## src/rtl/piso_serializer_pkg.sv

```systemverilog
// Shared definitions for the parallel-in/serial-out transmitter.
//   state_t : FSM state encoding (IDLE=0, SHIFT=1)
//   clog2   : ceiling log2, floored at 1, used to size the bit counter
package piso_serializer_pkg;

  typedef enum logic {
    IDLE  = 1'b0,
    SHIFT = 1'b1
  } state_t;

  function automatic int unsigned clog2(input int unsigned n);
    int unsigned r;
    int unsigned v;
    r = 0;
    v = (n > 0) ? n - 1 : 0;
    while (v > 0) begin
      r = r + 1;
      v = v >> 1;
    end
    if (r == 0) r = 1;
    return r;
  endfunction

endpackage

```

## src/rtl/shift_reg_piso.sv

```systemverilog
// WIDTH-bit loadable shift register with async active-low reset.
//   clk   : rising-edge clock
//   rst_n : async reset, active low; clears q
//   load  : capture d (has priority over shift)
//   shift : move one place toward the output end, filling with sin
//   sin   : serial fill bit (0 for a transmitter, link bit for a receiver)
//   d     : parallel load data
//   q     : register contents
// DIR=1 shifts toward q[WIDTH-1]; DIR=0 shifts toward q[0].
module shift_reg_piso #(
  parameter int unsigned WIDTH = 8,
  parameter int unsigned DIR   = 1
) (
  input  logic             clk,
  input  logic             rst_n,
  input  logic             load,
  input  logic             shift,
  input  logic             sin,
  input  logic [WIDTH-1:0] d,
  output logic [WIDTH-1:0] q
);

  always_ff @(posedge clk or negedge rst_n) begin
    if (!rst_n) begin
      q <= '0;
    end else if (load) begin
      q <= d;
    end else if (shift) begin
      if (DIR != 0) q <= {q[WIDTH-2:0], sin};
      else          q <= {sin, q[WIDTH-1:1]};
    end
  end

endmodule

```

## src/rtl/piso_serializer.sv

```systemverilog
// Parallel-in/serial-out transmitter with valid/ready word input.
//   Clk      : rising-edge clock
//   Rst      : async reset, active low
//   DataIn   : parallel word, sampled only on the accept edge
//   Load     : word valid; transfer when Load & Ready
//   Ready    : combinational; idle, or retiring the last bit this cycle
//   En       : bit-rate strobe; shifting advances only when high
//   SerOut   : serial data bit (0 when idle)
//   SerValid : SerOut carries a frame bit
//   Busy     : a word is in flight
//   Done     : one-cycle registered pulse after the last bit retires
module piso_serializer
  import piso_serializer_pkg::*;
#(
  parameter int unsigned WIDTH     = 8,
  parameter int unsigned MSB_FIRST = 1
) (
  input  logic             Clk,
  input  logic             Rst,
  input  logic [WIDTH-1:0] DataIn,
  input  logic             Load,
  output logic             Ready,
  input  logic             En,
  output logic             SerOut,
  output logic             SerValid,
  output logic             Busy,
  output logic             Done
);

  localparam int unsigned     CW   = clog2(WIDTH);
  localparam logic [CW-1:0]   LAST = CW'(WIDTH - 1);

  state_t           state, state_nx;
  logic [CW-1:0]    cnt, cnt_nx;
  logic [WIDTH-1:0] shreg;
  logic             sr_load, sr_shift;
  logic             done_q, done_nx;
  logic             last;

  assign last = (cnt == LAST);

  shift_reg_piso #(
    .WIDTH (WIDTH),
    .DIR   (MSB_FIRST)
  ) u_shreg (
    .clk   (Clk),
    .rst_n (Rst),
    .load  (sr_load),
    .shift (sr_shift),
    .sin   (1'b0),
    .d     (DataIn),
    .q     (shreg)
  );

  always_ff @(posedge Clk or negedge Rst) begin
    if (!Rst) begin
      state  <= IDLE;
      cnt    <= '0;
      done_q <= 1'b0;
    end else begin
      state  <= state_nx;
      cnt    <= cnt_nx;
      done_q <= done_nx;
    end
  end

  always_comb begin
    state_nx = state;
    cnt_nx   = cnt;
    sr_load  = 1'b0;
    sr_shift = 1'b0;
    done_nx  = 1'b0;
    Ready    = 1'b0;
    SerValid = 1'b0;
    SerOut   = 1'b0;
    Busy     = 1'b0;
    case (state)
      IDLE: begin
        Ready = 1'b1;
        if (Load) begin
          sr_load  = 1'b1;
          cnt_nx   = '0;
          state_nx = SHIFT;
        end
      end
      SHIFT: begin
        SerValid = 1'b1;
        Busy     = 1'b1;
        SerOut   = (MSB_FIRST != 0) ? shreg[WIDTH-1] : shreg[0];
        if (En) begin
          if (!last) begin
            sr_shift = 1'b1;
            cnt_nx   = cnt + CW'(1);
          end else begin
            // Last bit retires this edge: a new word may be taken in the
            // same cycle so back-to-back frames have no idle gap.
            Ready   = 1'b1;
            done_nx = 1'b1;
            if (Load) begin
              sr_load = 1'b1;
              cnt_nx  = '0;
            end else begin
              state_nx = IDLE;
            end
          end
        end
      end
      default: state_nx = IDLE;
    endcase
  end

  assign Done = done_q;

endmodule

```

## config.mk

```make
export PLATFORM = asap7
export DESIGN_NAME = piso_serializer
export DESIGN_NICKNAME = d
export VERILOG_FILES = /design/src/rtl/piso_serializer_pkg.sv /design/src/rtl/shift_reg_piso.sv /design/src/rtl/piso_serializer.sv
export SDC_FILE = /design/constraint.sdc
export NUM_CORES = 1
export LEC_CHECK = 0
export ABC_CLOCK_PERIOD_IN_PS = 500
export BUFFER_PORTS_ARGS = -buffer_cell BUFx2_ASAP7_75t_R
export CAP_MARGIN = 30
export CORE_ASPECT_RATIO = 1.4
export CORE_MARGIN = 2
export CORE_UTILIZATION = 40
export CORNER = TC
export DETAILED_ROUTE_END_ITERATION = 10
export PLACE_DENSITY = 0.61
export SYNTH_ARGS = -nofsm -noshare
export SYNTH_HDL_FRONTEND = slang
export SYNTH_SLANG_ARGS = --single-unit
```

## constraint.sdc

```tcl
# times in ps, capacitances in fF
create_clock -name Clk -period 500 [get_ports Clk]
set_input_delay 75 -clock Clk [delete_from_list [all_inputs] [get_ports Clk]]
set_output_delay 75 -clock Clk [all_outputs]
set_load 1 [all_outputs]
```

* Word-level counts from Yosys, hierarchy flattened
Cells that the tools add are included.
Storage, ports and cells: register bits 13, input bits 12, word-level logic and storage cells 31
Cells by class: add/sub/neg operators 1, equal/unequal tests 2, muxes and demuxes 22, bitwise operators 1, reductions and logical operators 1
Operators by type and width (number):
- 8-bit 2-to-1 mux | 2
- 1-bit 2-to-1 mux | 13
- 3-bit 2-to-1 mux | 3
- 1-bit one-hot mux with 2 select lines | 3
- 3-bit one-hot mux with 2 select lines | 1
- 3-bit by 1-bit adder with 3-bit output, second input constant | 1
- 3-bit == test, second input constant | 1
- 2-bit inequality test, second input constant | 1
- 2-bit nonzero test | 1
- 1-bit inverter | 1

* Longest topological paths before layout
Gate-level depths: netlist of the first run.
word-level depth 6, depth in mapped cells 6, depth with buffers taken out 5

* By module
From an unflattened synthesis of the first run, not the netlist that was laid out.
Second synthesis, totals: cell total of the unflattened synthesis 80, area, all modules 10.789 sq um
By module, submodules not included:
- shift_reg_piso | times used 1, cells each 46, area an instance 6.401 sq um
- piso_serializer | times used 1, cells each 34, area an instance 4.389 sq um

* Worst setup path before layout of the first run
No wires, ideal clock.
path kind reg2reg, start reg cnt[1], end reg u_shreg.q[1], setup time 28.5 ps, arrival time 204.8 ps, slack 266.7 ps, cell stages (with the launch flop) 5, buffers on the path 0, clock period less this slack 233.3 ps, path through DFFASRHQNx1 -> OR4x1 -> OA211x2 -> OA21x2 -> AOI22x1
On the way: longest elaborated chain between the ends 5
Ends and longest elaborated chain:
- start, declared | line piso_serializer.sv:34 | logic [CW-1:0] cnt, cnt_nx;
- start signal, assigned | line piso_serializer.sv:62 | cnt <= cnt_nx;
- 3-bit == test * | line piso_serializer.sv:40 | assign last = (cnt == LAST);
- 1-bit 2-to-1 mux | line piso_serializer.sv:91 | if (!last) begin
- 1-bit 2-to-1 mux | line piso_serializer.sv:90 | if (En) begin
- 1-bit one-hot mux with 2 select lines or 1-bit 2-to-1 mux (tied branches) | line piso_serializer.sv:77 | case (state)
- 8-bit 2-to-1 mux or 2-bit nonzero test (tied branches)
- end signal, assigned | line shift_reg_piso.sv:29 | if (DIR != 0) q <= {q[WIDTH-2:0], sin};
- end signal, assigned | line shift_reg_piso.sv:30 | else q <= {sin, q[WIDTH-1:1]};
- end, declared | line shift_reg_piso.sv:20 | output logic [WIDTH-1:0] q
Mark *: on every way between the ends. The rest lies on a longest branch, timed or not. A chain may end at the register's enable or synchronous reset.

* Final worst setup path of the first run
start reg state, end out Ready
On the way: longest elaborated chain between the ends 2
Ends and longest elaborated chain:
- start, declared | line piso_serializer.sv:33 | state_t state, state_nx;
- start signal, assigned | line piso_serializer.sv:61 | state <= state_nx;
- 1-bit inverter
- 1-bit one-hot mux with 2 select lines * | line piso_serializer.sv:77
- end, declared | line piso_serializer.sv:22 | output logic Ready,
Marked as above.

==> metrics.cfg, run 1 <==
[global_route]
grtUsageTotal = 0.03168
use_m2 = 0.06350
gr-max-usage-layer = M2
grt_max_degree = 22
overflow = 0
grt_util_m4 = 0.02059
grt_pass1_wl_um = 336
m3_usage = 0.05769
grt_pass1_vias = 708

[clock_network]
cts_setup_buffers = 0
cts_buffers = 3
cts_sinks = 13
cts-hold-fix-buffers = 0
cts_tree = built
clockBufferDepth = 2
clk_pin_slew_ps = 24
htreeDepth = 1
cts_resized = 0
cts_root_buffer = BUFx2
clk_latency_ps = 41

[timing]
period_needed_ps = 323.5
tns_ps = 0
finalHoldViolCount = 0
setup_viol = 0
fmax_mhz = 3091
rsz0062_at_grt = false
slew_viol_final = 0
timing.final.crit_share = 0.6470
tightest_slew_ps = 85.20
finClkSkew_ps = 2.810
relSlewSlack = 0.7337

[synthesis]
yosysSeqAreaShare = 0.4507
syn_inst = 75
ys_seq_elements = 13
synth_cell_types = 23
ys_warn_count = 1
avgSynthCellArea_um2 = 0.1458
syn-cell-area_um2 = 10.94

[pwr]
switching_share = 0.3694
p_int_mw = 0.09029
power_frac_seq = 0.427
clkPwrFrac = 0.126
power_leakage_nw = 8.471
p_comb_frac = 0.447
power_mw = 0.1432
power_switching_mw = 0.05289
power_density_mw_per_mm2 = 10350
peakVddDrop_uv = 3276

[status]
outcome = finished clean

[final_layout]
post-route-util = 0.5392
antenna_cells = 0
final_cells = 147
final_net_count = 116
seq_area_um2 = 4.928
drive_above_1_share = 0.3786
final_cell_mix = 20 x BUFx2, 13 x DFFASRHQNx1, 13 x TIEHIx1
multi_input_area_um2 = 5.059
n_fill_cell = 168
syn_to_final_growth_pct = 26.53
mostFrequentLayoutCell = BUFx2

[critical_path]
max_stage_delay_ps = 93
ff2ff_setup_slack_ps = 259
critPathLaunchType = flop
worst-setup-path-type = flop to output pin
required_ps = 425
worstPathCellList = INVx5, OA31x2, INVx4, BUFx2
cp.arrival_ps = 249
cp_slowest_cell = DFFASRHQNx1
end_kind = output pin
critical_path.max_fanout = 9
r2r_start = state
cp-startpoint = state

[route]
ant_nets = 0
viasPerCell = 5.218
drtIter0Drc = 60
totalWireLength_um = 210
drcViolationCount = 0
via_count = 767
firstDrtPassIters = 2
wl_per_cell_um = 1.429

[placement]
hpwl_um = 163.4
io_buffers = 16
gp_congestion = 0.4856
dp_cells = 143

[die]
die_area_um2 = 85.74
die_w_um = 8.418
io_pins = 17
initial_utilization = 0.4261
coreArea_um2 = 25.66
chipHeight_um = 10.19
row_count = 22

[worst_hold_path]
hp-class = input port to asynchronous set/reset pin

[job]
maxCapViolCount = 0

-- per-stage QoR --
stage / setup slack, ps / hold slack [ps] / area (um^2)
finish: 176.5 / 32.03 / 13.84
global route: 165.7 / 31.70 / 13.84
CTS: 175.6 / 32.14 / 13.84
detailed placement: 208.8 / 57.34 / 13.54
global placement: 209.2 / 56.97 / 13.54
floorplan: 266.7 / 53.84 / 11.46
-- power by group through the flow --
stage / clock [mW] / combinational [mW] / sequential [mW]
after floorplan: 0 / 0.0570 / 0.0594
after global placement: 0 / 0.0643 / 0.0623
after detailed placement: 0 / 0.0646 / 0.0624
after CTS: 0.0182 / 0.0649 / 0.0613
after global routing: 0.0194 / 0.0680 / 0.0622
final: 0.0180 / 0.0641 / 0.0611
-- synth_stat cells --
cell | n | area share
BUFx2 | 3 | 0.020
OR2x2 | 3 | 0.024
OA31x2 | 1 | 0.020
OA211x2 | 1 | 0.011
AO32x1 | 1 | 0.011
OR4x1 | 2 | 0.019
NAND2x1 | 7 | 0.056
NOR2x1 | 1 | 0.0080
OAI21x1 | 1 | 0.011
AO22x1 | 1 | 0.012
AO21x1 | 8 | 0.064
NAND2x2 | 1 | 0.013
INVx4 | 1 | 0.0080
OA33x2 | 1 | 0.013
INVx5 | 1 | 0.0093
OA21x2 | 9 | 0.084
BUFx6f | 1 | 0.013
AND2x2 | 1 | 0.0080
AOI22x1 | 7 | 0.093
DFFASRHQNx1 | 13 | 0.45
AND3x1 | 2 | 0.016
TIEHIx1 | 1 | 0.0040
INVx1 | 8 | 0.032
-- cells by family after synthesis --
group,synth area share
AO/OA/AOI/OAI,0.3187
buffers and inverters,0.08267
flip-flops,0.4507
other,0.004000
AND/OR/NAND/NOR,0.1440
-- worst max-delay path, delay by kind of cell (launching register included) --
kind                   cells  cell delay (ps)
buffers and inverters      3               64
DFF                        1               93
AOI/OAI and AO/OA          1               47
-- worst paths after layout --
kind,cells past startpoint,to
max,4,Ready
min,1,cnt[0]
max reg2reg,5,u_shreg.q[4]
min reg2reg,1,u_shreg.q[4]
max in group asynchronous,1,cnt[1]
min in group Clk,2,u_shreg.q[0]
-- flip-flops by register name, indices dropped and copies added (netlist names) --
register and count:
cnt 3, Done 1, u_shreg.q 8, state 1
-- cell type report --
type	count	share of cell area
flip-flops and latches	13	0.3562
well taps	44	0.09273
clock buffers	4	0.02107
multi-input cells	47	0.3656
inverters	10	0.03899
repair buffers	16	0.08430
tie cells	13	0.04110
-- metal layers --
| layer | vias up | wire, um |
|---|---|---|
| M1 | 303 | - |
| M3 | 33 | 96 |
| M5 | 0 | 10 |
| M2 | 421 | 80 |
| M6 | 0 | 0 |
| M4 | 10 | 23 |
| M7 | - | 0 |
Power figures use the tool's default switching activity.
==> run 2, diff against run 1 <==
ABC_CLOCK_PERIOD_IN_PS = 300   (was 500)
clock period = 300 ps   (was 500 ps; I/O delays follow)
==> metrics.cfg, run 2 (synthesized netlist as in run 1, its figures left out) <==
[timing]
setup_viol = 0  ; unchanged
timing.final.crit_share = 0.9366
relSlewSlack = 0.8116  ; +0.07781
tightest_slew_ps = 60.30  ; -24.90 ps
finalHoldViolCount = 0  ; unchanged
finClkSkew_ps = 2.994  ; +0.1835 ps
tns_ps = 0  ; unchanged
slew_viol_final = 0  ; unchanged
rsz0062_at_grt = false
period_needed_ps = 281.0
fmax_mhz = 3559

[pwr]
power_frac_seq = 0.417  ; -0.010
p_int_mw = 0.1524  ; +69%
switching_share = 0.3710  ; +0.001646
clkPwrFrac = 0.126  ; about the same
power_leakage_nw = 8.931  ; +5.4%
p_comb_frac = 0.457  ; +0.010
peakVddDrop_uv = 5618  ; +71%
power_density_mw_per_mm2 = 17190  ; +66%
power_switching_mw = 0.08992  ; +70%

[final_layout]
mostFrequentLayoutCell = BUFx2
final_cells = 150  ; +2.0%
syn_to_final_growth_pct = 28.93
largest_reg_flops = 8  ; unchanged
regMostFlops = u_shreg.q
top_regs = u_shreg.q: 8 flops, cnt: 3 flops
drive_above_1_share = 0.3962  ; +0.01759
antenna_cells = 0  ; unchanged
final_cell_mix = 20 x BUFx2, 13 x DFFASRHQNx1, 13 x TIEHIx1
final_net_count = 119  ; +2.6%
stdcell_area_um2 = 14.10  ; +1.9%

[critical_path]
end_kind = output pin
critPathLaunchType = flop
worst-setup-path-type = flop to output pin
required_ps = 255  ; -170 ps
ff2ff_setup_slack_ps = 57  ; -201 ps
cp.arrival_ps = 236  ; -13 ps
cp-startpoint = cnt[0]
critical_path.max_fanout = 9  ; unchanged
r2r_start = cnt[1]

[route]
totalWireLength_um = 220  ; +4.8%
firstDrtPassIters = 2  ; unchanged
drtIter0Drc = 33  ; -45%
viasPerCell = 5.280  ; +1.2%
drcViolationCount = 0  ; unchanged
ant_nets = 0  ; unchanged
via_count = 792  ; +3.3%
wl_per_cell_um = 1.467  ; +2.7%

[clock_network]
clockBufferDepth = 2  ; unchanged
htreeDepth = 1  ; unchanged
clk_latency_ps = 42  ; about the same
cts_buffers = 3  ; unchanged
cts_sinks = 13  ; unchanged
cts_tree = built
clk_pin_slew_ps = 25  ; about the same
cts-hold-fix-buffers = 0  ; unchanged
cts_root_buffer = BUFx2

[die]
chipHeight_um = 10.19  ; unchanged
die_area_um2 = 85.74  ; unchanged
coreArea_um2 = 25.66  ; unchanged
io_pins = 17  ; unchanged
initial_utilization = 0.4261  ; unchanged
row_count = 22  ; unchanged
die_w_um = 8.418  ; unchanged

[global_route]
overflow = 0  ; unchanged
grtUsageTotal = 0.03319  ; +0.001511
grt_max_degree = 21  ; -4.5%
grt_pass1_vias = 761  ; +7.5%
grt_pass1_wl_um = 360  ; +7.1%

[job]
maxCapViolCount = 0  ; unchanged

[placement]
hpwl_um = 172.7  ; +5.7%
io_buffers = 16  ; unchanged
dp_cells = 144  ; +0.70%
gp_congestion = 0.5068  ; +4.4%
place_area_um2 = 13.63  ; +0.65%

[worst_hold_path]
hp-class = input port to asynchronous set/reset pin

[status]
outcome = finished clean

==> run 2: changes by cell type in the layout (fill, tap and decap cells not counted), sizes merged <==
cell | previous run | this run
BUF | 20 | 23
==> run 2: final timing paths <==
check / cells past startpoint / end
hold reg to reg: 1 / u_shreg.q[3]
setup reg to reg: 4 / u_shreg.q[3]
max in group asynchronous: 1 / u_shreg.q[2]
setup / recovery: 4 / Ready
min in group Clk: 2 / u_shreg.q[0]
hold / removal: 1 / cnt[2]
==> run 2: critical path, stage by stage (launching register included) <==
cell and delay [ps]:
DFFASRHQNx1 77, OR2x2 35, OA31x2 38, INVx4 19, BUFx2 23
==> run 2: routing by layer <==
layer,share of wire,vias to the layer above,wire [um],GRT usage
M7,0,-,0,0
M6,0,0,0,0
M5,0.036,0,8,0.01073
M4,0.091,9,20,0.01716
M3,0.46,25,101,0.06386
M2,0.40,449,88,0.07044
M1,-,309,-,-
==> run 2: area by class of cell <==
class	instances	area [um^2]
multi-input combinational	47	5.059
timing repair buffer	19	1.429
tap	44	1.283
fill	150	11.56
clock buffer	4	0.2916
sequential	13	4.928
inverter	10	0.5395
tie	13	0.5686
==> run 2: through the flow <==
stage                     worst slack [ps]  utilization  total power [mW]  hold slack (ps)
after floorplan                      66.70            -            0.1940            23.84
after global placement               56.98       0.5313            0.2115            51.97
after detailed placement             57.05       0.5313            0.2122            52.21
after CTS                            9.449       0.5426            0.2417            2.115
after global routing                 11.10       0.5494            0.2521            2.176
final                                19.03       0.5494            0.2424            1.305
==> run 2: power groups by stage <==
| stage | logic [mW] | registers [mW] | clock network [mW] |
|---|---|---|---|
| after CTS | 0.108 | 0.103 | 0.0308 |
| after floorplan | 0.0950 | 0.0991 | 0 |
| after global routing | 0.117 | 0.103 | 0.0322 |
| final | 0.111 | 0.101 | 0.0306 |
| after detailed placement | 0.108 | 0.105 | 0 |
| after global placement | 0.107 | 0.104 | 0 |
==> run 2: repair_timing <==
| item | 4_1_cts | 5_1_grt |
|---|---|---|
| resized for setup | 0 | 0 |
| endpoints found under the setup margin | 0 | 1 |
| setup buffers | 0 | 2 |
==> run 3, diff against run 2 <==
ABC_CLOCK_PERIOD_IN_PS = 343   (was 300)
CORE_MARGIN = 0.5   (was 2)
clock period = 343 ps   (was 300 ps; I/O delays follow)
==> metrics.cfg, run 3 (synthesized netlist as in run 1, its figures left out) <==
[status]
outcome = finished clean

[critical_path]
ff2ff_setup_slack_ps = 101  ; +43 ps
critical_path.max_fanout = 9  ; unchanged
end_kind = output pin
r2r_start = cnt[1]
critPathLaunchType = flop
worstPathCellList = INVx5, OA31x2, INVx4, BUFx2
crit_family = flip-flops
cp.arrival_ps = 249  ; +13 ps
cp-startpoint = state
cp_slowest_cell = DFFASRHQNx1
required_ps = 292  ; +37 ps
rr_worst_depth = 4  ; unchanged
worst_r2r_endpoint = u_shreg.q[7]
max_stage_delay_ps = 93  ; +15 ps
worst-path-buf-inv = 3  ; +1
worst-setup-path-type = flop to output pin

[final_layout]
antenna_cells = 0  ; unchanged
largest_reg_flops = 8  ; unchanged
drive_above_1_share = 0.3846  ; -0.01161
final_net_count = 117  ; -1.7%
seq_area_um2 = 4.928  ; unchanged
final_cell_mix = 20 x BUFx2, 13 x DFFASRHQNx1, 13 x TIEHIx1
top_regs = u_shreg.q: 8 flops, cnt: 3 flops
syn_to_final_growth_pct = 27.33
n_fill_cell = 161  ; +7.3%
regMostFlops = u_shreg.q
mostFrequentLayoutCell = BUFx2
multi_input_area_um2 = 5.059  ; unchanged

[global_route]
grtUsageTotal = 0.07146  ; +0.03827
grt_max_degree = 21  ; unchanged
overflow = 0  ; unchanged
grt_pass1_wl_um = 332  ; -7.8%
grt_pass1_vias = 817  ; +7.4%

[route]
via_count = 789  ; -0.38%
totalWireLength_um = 195  ; -11%
wl_m2_um = 69  ; -22%
wl_per_cell_um = 1.318  ; -10%
wl_m4_um = 15  ; -25%
drcViolationCount = 0  ; unchanged
highest_layer = M5
firstDrtPassIters = 2  ; unchanged
ant_nets = 0  ; unchanged
dr_wl_m3_um = 103  ; +2.0%
viasPerCell = 5.331  ; +0.97%
drtIter0Drc = 17  ; -48%

[clock_network]
clockBufferDepth = 2  ; unchanged
cts_sinks = 13  ; unchanged
cts-hold-fix-buffers = 0  ; unchanged
cts_root_buffer = BUFx2
cts_tree = built
clk_latency_ps = 41  ; about the same
cts_resized = 0  ; unchanged
cts_setup_buffers = 0  ; unchanged
htreeDepth = 1  ; unchanged
clk_pin_slew_ps = 24  ; about the same
cts_buffers = 3  ; unchanged

[die]
chipHeight_um = 7.185  ; -29%
die_w_um = 5.418  ; -36%
row_count = 22  ; unchanged
initial_utilization = 0.4209  ; -0.005265
io_pins = 17  ; unchanged
coreArea_um2 = 25.98  ; +1.3%
die_area_um2 = 38.93  ; -55%

[job]
maxCapViolCount = 0  ; unchanged

[timing]
rsz0062_at_grt = false
setup_viol = 0  ; unchanged
hold_slack_ps = 8.831  ; +7.526 ps
tightest_slew_ps = 80.34  ; +20.03 ps
fmax_mhz = 3327
tns_ps = 0  ; unchanged
timing.final.crit_share = 0.8764
finClkSkew_ps = 2.458  ; -0.5359 ps
slew_viol_final = 0  ; unchanged
finalHoldViolCount = 0  ; unchanged
relSlewSlack = 0.7489  ; -0.06261
period_needed_ps = 300.6

[pwr]
power_leakage_nw = 8.574  ; -4.0%
power_mw = 0.2094  ; -14%
peakVddDrop_uv = 4399  ; -22%
power_density_mw_per_mm2 = 15040  ; -12%

[placement]
hpwl_um = 140.4  ; -19%
gp_congestion = 0.4899  ; -3.3%
io_buffers = 16  ; unchanged

[worst_hold_path]
hp-class = input port to asynchronous set/reset pin

run 3: changes by cell type in the layout (fill, tap and decap cells not counted), sizes merged:
| cell | before | now |
|---|---|---|
| BUF | 23 | 21 |
run 3: area by class of cell:
| type | instances | share of cell area |
|---|---|---|
| Multi-Input combinational cell | 47 | 0.3634 |
| Sequential cell | 13 | 0.3539 |
| Tap cell | 44 | 0.09215 |
| Timing Repair Buffer | 17 | 0.09005 |
| Tie cell | 13 | 0.04084 |
| Inverter | 10 | 0.03874 |
| Clock buffer | 4 | 0.02094 |
run 3: power by group:
part	switching, mW	internal [mW]
logic	0.0453	0.0492
registers	0.0179	0.0708
clock network	0.0144	0.0118
run 3: worst max-delay path by stage:
stage | endpoint | slack (ps) | cells past startpoint
5_1_grt | Ready | 33 | 4
3_3_place_gp | Ready | 92 | 4
2_1_floorplan | u_shreg.q[1] | 110 | 4
4_1_cts | Ready | 41 | 4
3_5_place_dp | Ready | 91 | 4
6_report | Ready | 42 | 4
run 3: worst reg2reg max path, delay by kind of cell (launching register included):
family / cells / stage delay, ps
flip-flops: 1 / 79
AO/OA/AOI/OAI: 3 / 92
AND/OR/NAND/NOR: 1 / 53
run 3: per-stage QoR:
step	instances	setup slack, ps	area (um^2)	utilization
after floorplan	87	109.7	11.46	-
after global placement	144	91.83	13.63	0.5247
after detailed placement	144	91.40	13.63	0.5247
after CTS	148	41.02	13.92	0.5359
after global routing	148	32.56	13.92	0.5359
final	148	42.40	13.92	0.5359
run 3: layer usage:
layer	vias up	track usage
M7	-	0
M6	0	0
M5	0	0.03519
M4	13	0.01814
M1	305	-
M2	431	0.1429
M3	40	0.1508
